**src/rtl/uart_rx_fifo.sv**
```systemverilog
// Generic FWFT FIFO: head visible combinationally, write-to-read latency 1 clk.
// Backpressure: wr_rdy low when full unless a read frees a slot in the same cycle.
module fifo #(
   parameter int WIDTH = 9,
   parameter int DEPTH = 16
) (
   input  logic                         clk,
   input  logic                         rst_n,
   input  logic                         wr_vld,
   input  logic [WIDTH-1:0]             wr_dat,
   output logic                         wr_rdy,
   output logic                         rd_vld,
   output logic [WIDTH-1:0]             rd_dat,
   input  logic                         rd_rdy,
   output logic [$clog2(DEPTH+1)-1:0]   level,
   output logic                         full
);
   localparam int AW = $clog2(DEPTH);
   localparam int LW = $clog2(DEPTH + 1);

   logic [WIDTH-1:0] mem [DEPTH];
   logic [AW-1:0]    wr_ptr;
   logic [AW-1:0]    rd_ptr;
   logic [LW-1:0]    cnt;
   logic             wr_fire;
   logic             rd_fire;

   assign full    = (cnt == LW'(DEPTH));
   assign rd_vld  = (cnt != '0);
   assign wr_rdy  = !full || rd_rdy;
   assign wr_fire = wr_vld && wr_rdy;
   assign rd_fire = rd_vld && rd_rdy;
   assign rd_dat  = rd_vld ? mem[rd_ptr] : '0;
   assign level   = cnt;

   // Storage is deliberately left out of reset; rd_vld gates what is visible.
   always_ff @(posedge clk) begin
      if (wr_fire) mem[wr_ptr] <= wr_dat;
   end

   always_ff @(posedge clk or negedge rst_n) begin
      if (!rst_n) begin
         wr_ptr <= '0;
         rd_ptr <= '0;
         cnt    <= '0;
      end else begin
         if (wr_fire) wr_ptr <= wr_ptr + AW'(1);
         if (rd_fire) rd_ptr <= rd_ptr + AW'(1);
         unique case ({wr_fire, rd_fire})
            2'b10:   cnt <= cnt + LW'(1);
            2'b01:   cnt <= cnt - LW'(1);
            default: cnt <= cnt;
         endcase
      end
   end
endmodule

// UART receive buffer: stores {rx_error, rx_data} per rx_ready strobe, FWFT output 1 clk after push.
// Backpressure: none toward the receiver; frames arriving while full are dropped and flagged in overflow.
module uart_rx_fifo #(
   parameter int DATA_BITS = 8,
   parameter int DEPTH     = 16,
   parameter bit DROP_ERR  = 1'b0
) (
   input  logic                         clk,
   input  logic                         rst_n,
   input  logic                         rx_ready,
   input  logic [DATA_BITS-1:0]         rx_data,
   input  logic                         rx_error,
   output logic                         out_valid,
   output logic [DATA_BITS-1:0]         out_data,
   output logic                         out_err,
   input  logic                         out_ready,
   output logic [$clog2(DEPTH+1)-1:0]   level,
   output logic                         full,
   output logic                         overflow,
   input  logic                         ovf_clr,
   output logic [7:0]                   err_count
);
   logic               push_vld;
   logic               push_rdy;
   logic               ovf_set;
   logic [DATA_BITS:0] head;

   assign push_vld = rx_ready && !(DROP_ERR && rx_error);
   assign ovf_set  = push_vld && !push_rdy;

   fifo #(
      .WIDTH (DATA_BITS + 1),
      .DEPTH (DEPTH)
   ) u_fifo (
      .clk    (clk),
      .rst_n  (rst_n),
      .wr_vld (push_vld),
      .wr_dat ({rx_error, rx_data}),
      .wr_rdy (push_rdy),
      .rd_vld (out_valid),
      .rd_dat (head),
      .rd_rdy (out_ready),
      .level  (level),
      .full   (full)
   );

   assign {out_err, out_data} = head;

   // A frame lost in the same cycle as a clear keeps the flag set.
   always_ff @(posedge clk or negedge rst_n) begin
      if (!rst_n) begin
         overflow  <= 1'b0;
         err_count <= 8'd0;
      end else begin
         if (ovf_set)      overflow <= 1'b1;
         else if (ovf_clr) overflow <= 1'b0;
         if (rx_ready && rx_error && err_count != 8'hFF)
            err_count <= err_count + 8'd1;
      end
   end
endmodule

```
**config.mk**
```make
export PLATFORM = asap7
export DESIGN_NAME = uart_rx_fifo
export DESIGN_NICKNAME = d
export VERILOG_FILES = /design/src/rtl/uart_rx_fifo.sv
export SDC_FILE = /design/constraint.sdc
export NUM_CORES = 1
export LEC_CHECK = 0
export BUFFER_PORTS_ARGS = -buffer_cell BUFx2_ASAP7_75t_R
export CORE_MARGIN = 1
export CORE_UTILIZATION = 60
export CORNER = TC
export DETAILED_ROUTE_END_ITERATION = 8
export GPL_ROUTABILITY_DRIVEN = 0
export PLACE_DENSITY = 0.91
export SYNTH_ARGS = -nofsm -noshare
export SYNTH_HDL_FRONTEND = slang
export SYNTH_HIERARCHICAL = 1
export SYNTH_MINIMUM_KEEP_SIZE = 0
export SYNTH_SLANG_ARGS = --single-unit
```
**constraint.sdc**
```tcl
# times in ps, capacitances in fF
create_clock -name clk -period 770 [get_ports clk]
set_input_delay 38.5 -clock clk [delete_from_list [all_inputs] [get_ports clk]]
set_output_delay 38.5 -clock clk [all_outputs]
set_load 0.5 [all_outputs]
```
==> results.txt, run 1 <==
Max Fclk -> 2150 MHz
detailed-route wire length per cell -> 2.09 µm
Syn-to-layout area delta -> 5.06%
initial core utilization -> 60.7%
slowest stage cell, crit path -> INVx2
final hold vios -> 0
Top FF cell, synth -> DFFHQNx1
H-Tree Depth -> 4
period utilization -> 60.5%
max_cap viols -> 0
Slew Viols, Final -> 0
reg2reg end -> u_fifo/level[3]
total vias in the final route -> 7558
Mapped Cells -> 875
die width -> 15.9 µm
CTS Root Cell -> BUFx4
Worst EP arrival -> 427 ps
die area -> 253 µm²
Hold WC Path Type -> primary input to flop
vias in the first global route -> 7163
ANT nets after route -> 0
placed insts -> 968
number of remaining DRC errors -> 0
Crit path top cell by count -> AO21x1
Clock Skew -> 6.64 ps
DR vias/cell -> 7.50
pin count of the biggest net entering global routing -> 75
min Tclk post-route -> 466 ps
synthesized area -> 116 µm²
gr ovfl total -> 0
largest stage delay on the critical path -> 111 ps
Worst Max-Slew Pin Slew -> 286 ps
HPWL Detailed -> 1.33 mm
slack of the worst reg-to-reg path -> 361 ps
Critical Path RT -> 732 ps
Initial DRC Count -> 186
outcome -> finished clean
Resized cells post-CTS -> 0
Syn Area/Cell -> 0.133 µm²
Core Footprint -> 191 µm²
Die Y-Extent -> 15.9 µm
I/O pins -> 39
fin nets -> 909
Setup Fix Bufs, Post-CTS -> 0
reg2reg path depth -> 10
Yosys reg bits -> 166
critical path peak fanout -> 73
area of the multi-input gates -> 56.6 µm²
# fillers -> 943
CTS sink count -> 166
Finished Layout Cells -> 1008
Core Util, Final -> 63.8%
first-pass GRT wire length -> 3.45 mm
PwrDens -> 12200 nW/µm²
RSZ-0062 raised after global routing -> no
row cnt -> 51
cts hold-fix bufs -> 8
clock-pin slew of the registers on the worst-case setup and hold paths -> 17 ps
Crit. End Element -> primary output
port bufs -> 38
fraction of layout cells with a size suffix above 1 -> 21.6%
sequential cell area -> 50.3 µm²
CP Class -> flop to primary output
CP Cell Sequence -> INVx2 -> AO21x1 -> AOI22x1 -> AND3x1 -> AO21x1 -> BUFx2
diode count -> 0
worst vdd ir -> 3.78 mV
crit path to -> out_data[5]
maximum clock path buffer count -> 2
register area share after synthesis -> 43.4%
post-synth cell types -> 38
CP Launch Point -> u_fifo/rd_ptr[0]
first-pass detailed-route iteration total -> 3
Hold WS -> 4.15 ps
Final Setup Violations -> 0
number of buffers created by CTS -> 17
Setup crit start kind -> flop
Slew headroom -> 10.5%
Pleak -> 92.5 nW
WL final -> 2.11 mm
gr usage total -> 10.7%
Synthesis Warnings -> 33
TNS Setup -> 0 ps
Skew-Pair Late Insertion Delay -> 86 ps
CTS tree -> done
worst r2r src -> u_fifo/level[4]
Async SR Flop Fraction -> 13.3%
-- sequential cells by signal, indices dropped and copies added, names as in the netlist --
register	flops
err_count	8
u_fifo/mem	144
overflow	1
u_fifo/level	5
u_fifo/wr_ptr	4
u_fifo/rd_ptr	4
-- cells by family after synthesis --
group,Yosys count,share of synthesized area (%)
and+or+nand+nor,305,24.2
AOI/OAI and AO/OA,277,22.8
DFF,166,43.4
buffers and inverters,113,7.75
xor gates and xnor gates,10,1.38
adders and majority gates,2,0.352
other,2,0.0754
-- report_power, final --
| group | total [mW] | internal [mW] | switching [mW] |
|---|---|---|---|
| sequential | 0.598 | 0.496 | 0.102 |
| clock | 0.235 | 0.141 | 0.0940 |
| combinational | 0.658 | 0.360 | 0.298 |
-- layer usage --
metal / global-route usage (%) / vias to the layer above / wire (µm)
M1: - / 2967 / -
M2: 25.3 / 4050 / 789
M3: 21.3 / 497 / 1040
M4: 2.87 / 44 / 238
M5: 2.52 / 0 / 41
M6: 0 / 0 / 0
M7: 0 / - / 0
-- layout make-up --
| class | instances | area share (%) |
|---|---|---|
| multi-input combinational | 594 | 46.5 |
| tie | 22 | 0.789 |
| clock buffer | 28 | 4.30 |
| clock inverter | 4 | 0.263 |
| inverter | 45 | 1.65 |
| sequential | 166 | 41.3 |
| tap | 102 | 2.44 |
| timing repair buffer | 47 | 2.82 |
-- critical path, delay by kind of cell, from the launching register on --
family / cells / cell delay [ps]
buf+inv: 2 / 130
compound gates: 3 / 87
flops: 1 / 65
simple gates: 1 / 27
-- cell usage in the layout (no fill, tap or decap), drive strengths merged, types with 5 or more instances in the layout --
cell       count
AOI22         18
NAND2          6
OR4            7
NOR2         142
DFFHQN       144
AO21         227
XNOR2          8
TIEHI         22
AO22          18
INV           49
AND4          35
OA21           6
AND3          18
BUF           75
AND2          80
OR2            5
DFFASRHQN     22
OR3            5
-- synth_stat cells (2+ instances only) --
master	instances	area [µm²]
OR2x2	4	0.350
NOR2x2	5	0.729
BUFx6f	13	1.90
XNOR2x2	8	1.28
AOI22x1	18	2.62
BUFx2	36	2.62
BUFx5	3	0.350
AND5x1	3	0.350
BUFx12f	4	1.05
OR4x1	7	0.714
NAND2x1	5	0.437
DFFHQNx1	144	42.0
AND2x2	80	7.00
AO21x2	6	0.612
AND4x1	34	3.47
NOR2x1	137	12.0
DFFASRHQNx1	22	8.34
OA21x2	6	0.612
AND3x1	18	1.57
BUFx3	11	0.962
NOR3x1	3	0.481
FAx1	2	0.408
OAI21x1	3	0.350
AOI21x1	3	0.350
OR3x1	5	0.437
TIEHIx1	2	0.0875
XOR2x2	2	0.321
AO22x1	18	2.36
INVx2	2	0.117
AO21x1	221	19.3
INVx1	43	1.88
-- how the worst min path moves through the flow --
stage / startpoint / depth (start not counted) / endpoint
floorplan: rst_n / 0 / err_count[0]
global placement: ovf_clr / 2 / overflow
detailed placement: ovf_clr / 2 / overflow
CTS: rx_data[3] / 2 / u_fifo/mem[11][3]
global route: rx_data[2] / 2 / u_fifo/mem[13][2]
finish: rx_data[2] / 2 / u_fifo/mem[13][2]
-- per-stage QoR --
stage,worst slack (ps),power [mW],area [µm²]
4_1_cts,320,1.49,122
5_1_grt,294,1.54,122
2_1_floorplan,382,1.18,117
3_5_place_dp,365,1.26,116
6_report,304,1.49,122
3_3_place_gp,369,1.25,116
Note: power is estimated with default switching activity, not from simulation.
==> run 2, diff against run 1 <==
CORE_UTILIZATION = 56   (was 60)
PLACE_DENSITY = 0.9   (was 0.91)
clock period = 405 ps   (was 770 ps; I/O delays follow)
==> run 2 against run 1 <==
  * Count of clock-buffer cells in the layout unchanged
  * Utilization decreased by 2.5 points
  * Final area increased by 3.3%
  * First-iteration DRC count increased by 7.0%
  * Sequential share of layout area decreased by 1.3 points
  * Highest routed layer unchanged
  * Routed wire length increased by 2.0%
  * Hold slack got worse by 0.21 ps
  * Global-route usage decreased by 0.94 points
  * Critical path type is now flop to flop
  * Final cell count increased by 4.4%
  * Power increased by 93%
  * Clock skew decreased by 1.1 ps
==> results.txt, run 2 (same netlist as run 1, synthesis figures left out) <==
DR vias/cell -> 7.28 (was 7.50)
Skew-Pair Late Insertion Delay -> 85 ps (was 86 ps)
RSZ-0062 raised after global routing -> no (unchanged)
die area -> 269 µm² (was 253 µm²)
first-pass GRT wire length -> 3.36 mm (was 3.45 mm)
Worst Max-Slew Pin Slew -> 139 ps (was 286 ps)
worst vdd ir -> 5.97 mV (was 3.78 mV)
fin nets -> 950 (was 909)
Clock Skew -> 5.50 ps (was 6.64 ps)
port bufs -> 38 (unchanged)
pin count of the biggest net entering global routing -> 75 (unchanged)
CTS sink count -> 166 (unchanged)
row cnt -> 53 (was 51)
most common cell after layout, fill and taps aside -> AO21x1 (unchanged)
fraction of layout cells with a size suffix above 1 -> 25.1% (was 21.6%)
hold_sp -> rx_data[1] (was rx_data[2])
WL final -> 2.15 mm (was 2.11 mm)
reg2reg path depth -> 10 (unchanged)
outcome -> finished clean (unchanged)
worst r2r src -> u_fifo/level[3] (was u_fifo/level[4])
Pleak -> 98.2 nW (was 92.5 nW)
max_cap viols -> 0 (unchanged)
die width -> 16.4 µm (was 15.9 µm)
PwrDens -> 22900 nW/µm² (was 12200 nW/µm²)
Crit. End Element -> flop (was primary output)
number of buffers created by CTS -> 17 (unchanged)
TNS Setup -> 0 ps (unchanged)
CP Class -> flop to flop (was flop to primary output)
Setup crit start kind -> flop (unchanged)
Max Fclk -> 2560 MHz
Finished Layout Cells -> 1052 (was 1008)
max reg flops -> 144 (unchanged)
initial core utilization -> 56.5% (was 60.7%)
commonest cells after routing, fill and taps aside -> AO21x1, DFFHQNx1, NOR2x1 (unchanged)
first-pass detailed-route iteration total -> 4 (was 3)
vias in the first global route -> 7009 (was 7163)
HPWL Detailed -> 1.38 mm (was 1.33 mm)
gr usage total -> 9.73% (was 10.7%)
Core Footprint -> 206 µm² (was 191 µm²)
Die Y-Extent -> 16.4 µm (was 15.9 µm)
I/O pins -> 39 (unchanged)
Hold WS -> 3.94 ps (was 4.15 ps)
placed insts -> 993 (was 968)
CTS Root Cell -> BUFx4 (unchanged)
clock-pin slew of the registers on the worst-case setup and hold paths -> 17 ps (about the same)
reg2reg end -> u_fifo/level[3] (unchanged)
Worst EP arrival -> 461 ps (was 427 ps)
Initial DRC Count -> 199 (was 186)
Slew Viols, Final -> 0 (unchanged)
gr ovfl total -> 0 (unchanged)
critical path peak fanout -> 4 (was 73)
final hold vios -> 0 (unchanged)
hold path endpoint -> u_fifo/mem[12][1] (was u_fifo/mem[13][2])
Final Setup Violations -> 0 (unchanged)
Cells on Worst Hold Path -> 3 (was 2)
Most flops, register -> u_fifo/mem (unchanged)
CTS tree -> done (unchanged)
maximum clock path buffer count -> 2 (unchanged)
diode count -> 0 (unchanged)
Critical Path RT -> 475 ps (was 732 ps)
total vias in the final route -> 7654 (was 7558)
number of remaining DRC errors -> 0 (unchanged)
ANT nets after route -> 0 (unchanged)
slack of the worst reg-to-reg path -> 14 ps (was 361 ps)
Slew headroom -> 56.5% (was 10.5%)
min Tclk post-route -> 391 ps
Core Util, Final -> 61.3% (was 63.8%)
period utilization -> 96.6%
H-Tree Depth -> 4 (unchanged)
detailed-route wire length per cell -> 2.04 µm (was 2.09 µm)
Syn-to-layout area delta -> 8.49% (was 5.06%)
Hold WC Path Type -> primary input to flop (unchanged)
==> run 2: worst max path at each step <==
stage	startpoint	end	slack [ps]
after floorplan	u_fifo/level[4]	u_fifo/level[3]	17
after global placement	u_fifo/level[3]	u_fifo/level[3]	26
after detailed placement	u_fifo/level[3]	u_fifo/level[3]	14
after CTS	u_fifo/rd_ptr[0]	out_err	8
after global routing	u_fifo/rd_ptr[0]	out_data[7]	2
final	u_fifo/level[3]	u_fifo/level[3]	14
==> run 2: stage by stage <==
step | setup WS [ps] | total power [mW] | instance area (µm²)
after detailed placement | 14.5 | 2.41 | 118
after global placement | 25.9 | 2.39 | 118
after CTS | 8.35 | 2.87 | 126
final | 13.9 | 2.88 | 126
after global routing | 1.69 | 2.96 | 126
after floorplan | 17.4 | 2.25 | 117
==> run 2: layout make-up <==
class	count	area, µm²
fillers	932	79.6
flip-flops and latches	166	50.3
clock inverters	3	0.248
tie cells	22	0.962
clock buffers	28	5.57
well taps	106	3.09
multi-input cells	594	56.8
inverters	45	2.03
repair buffers	88	6.87
==> run 2: power breakdown <==
part / internal (mW) / switching [mW] / total [mW]
Sequential: 0.943 / 0.194 / 1.14
Combinational: 0.702 / 0.578 / 1.28
Clock: 0.286 / 0.179 / 0.466
Total: 1.93 / 0.951 / 2.88
==> run 2: repair_timing <==
item                       4_1_cts  5_1_grt
resized for setup                0        2
hold buffers                    27        0
hold endpoints to repair       165        0
setup endpoints to repair        0        9
setup buffers                    0        1
==> run 2: per-layer routing <==
layer	track usage, %	vias up	wire [µm]
M1	-	3048	-
M2	22.7	4150	794
M3	20.0	426	1090
M4	3.10	30	241
M5	1.58	0	25
M6	0	0	0
M7	0	-	0
==> run 2: critical path, cell delays in order (launching register included) <==
cell and delay, ps:
DFFASRHQNx1 73, AND5x2 46, OR3x1 38, INVx1 26, FAx1 29, INVx1 26
FAx1 26, BUFx3 27, OR4x1 37, AND4x1 20, XNOR2x2 28
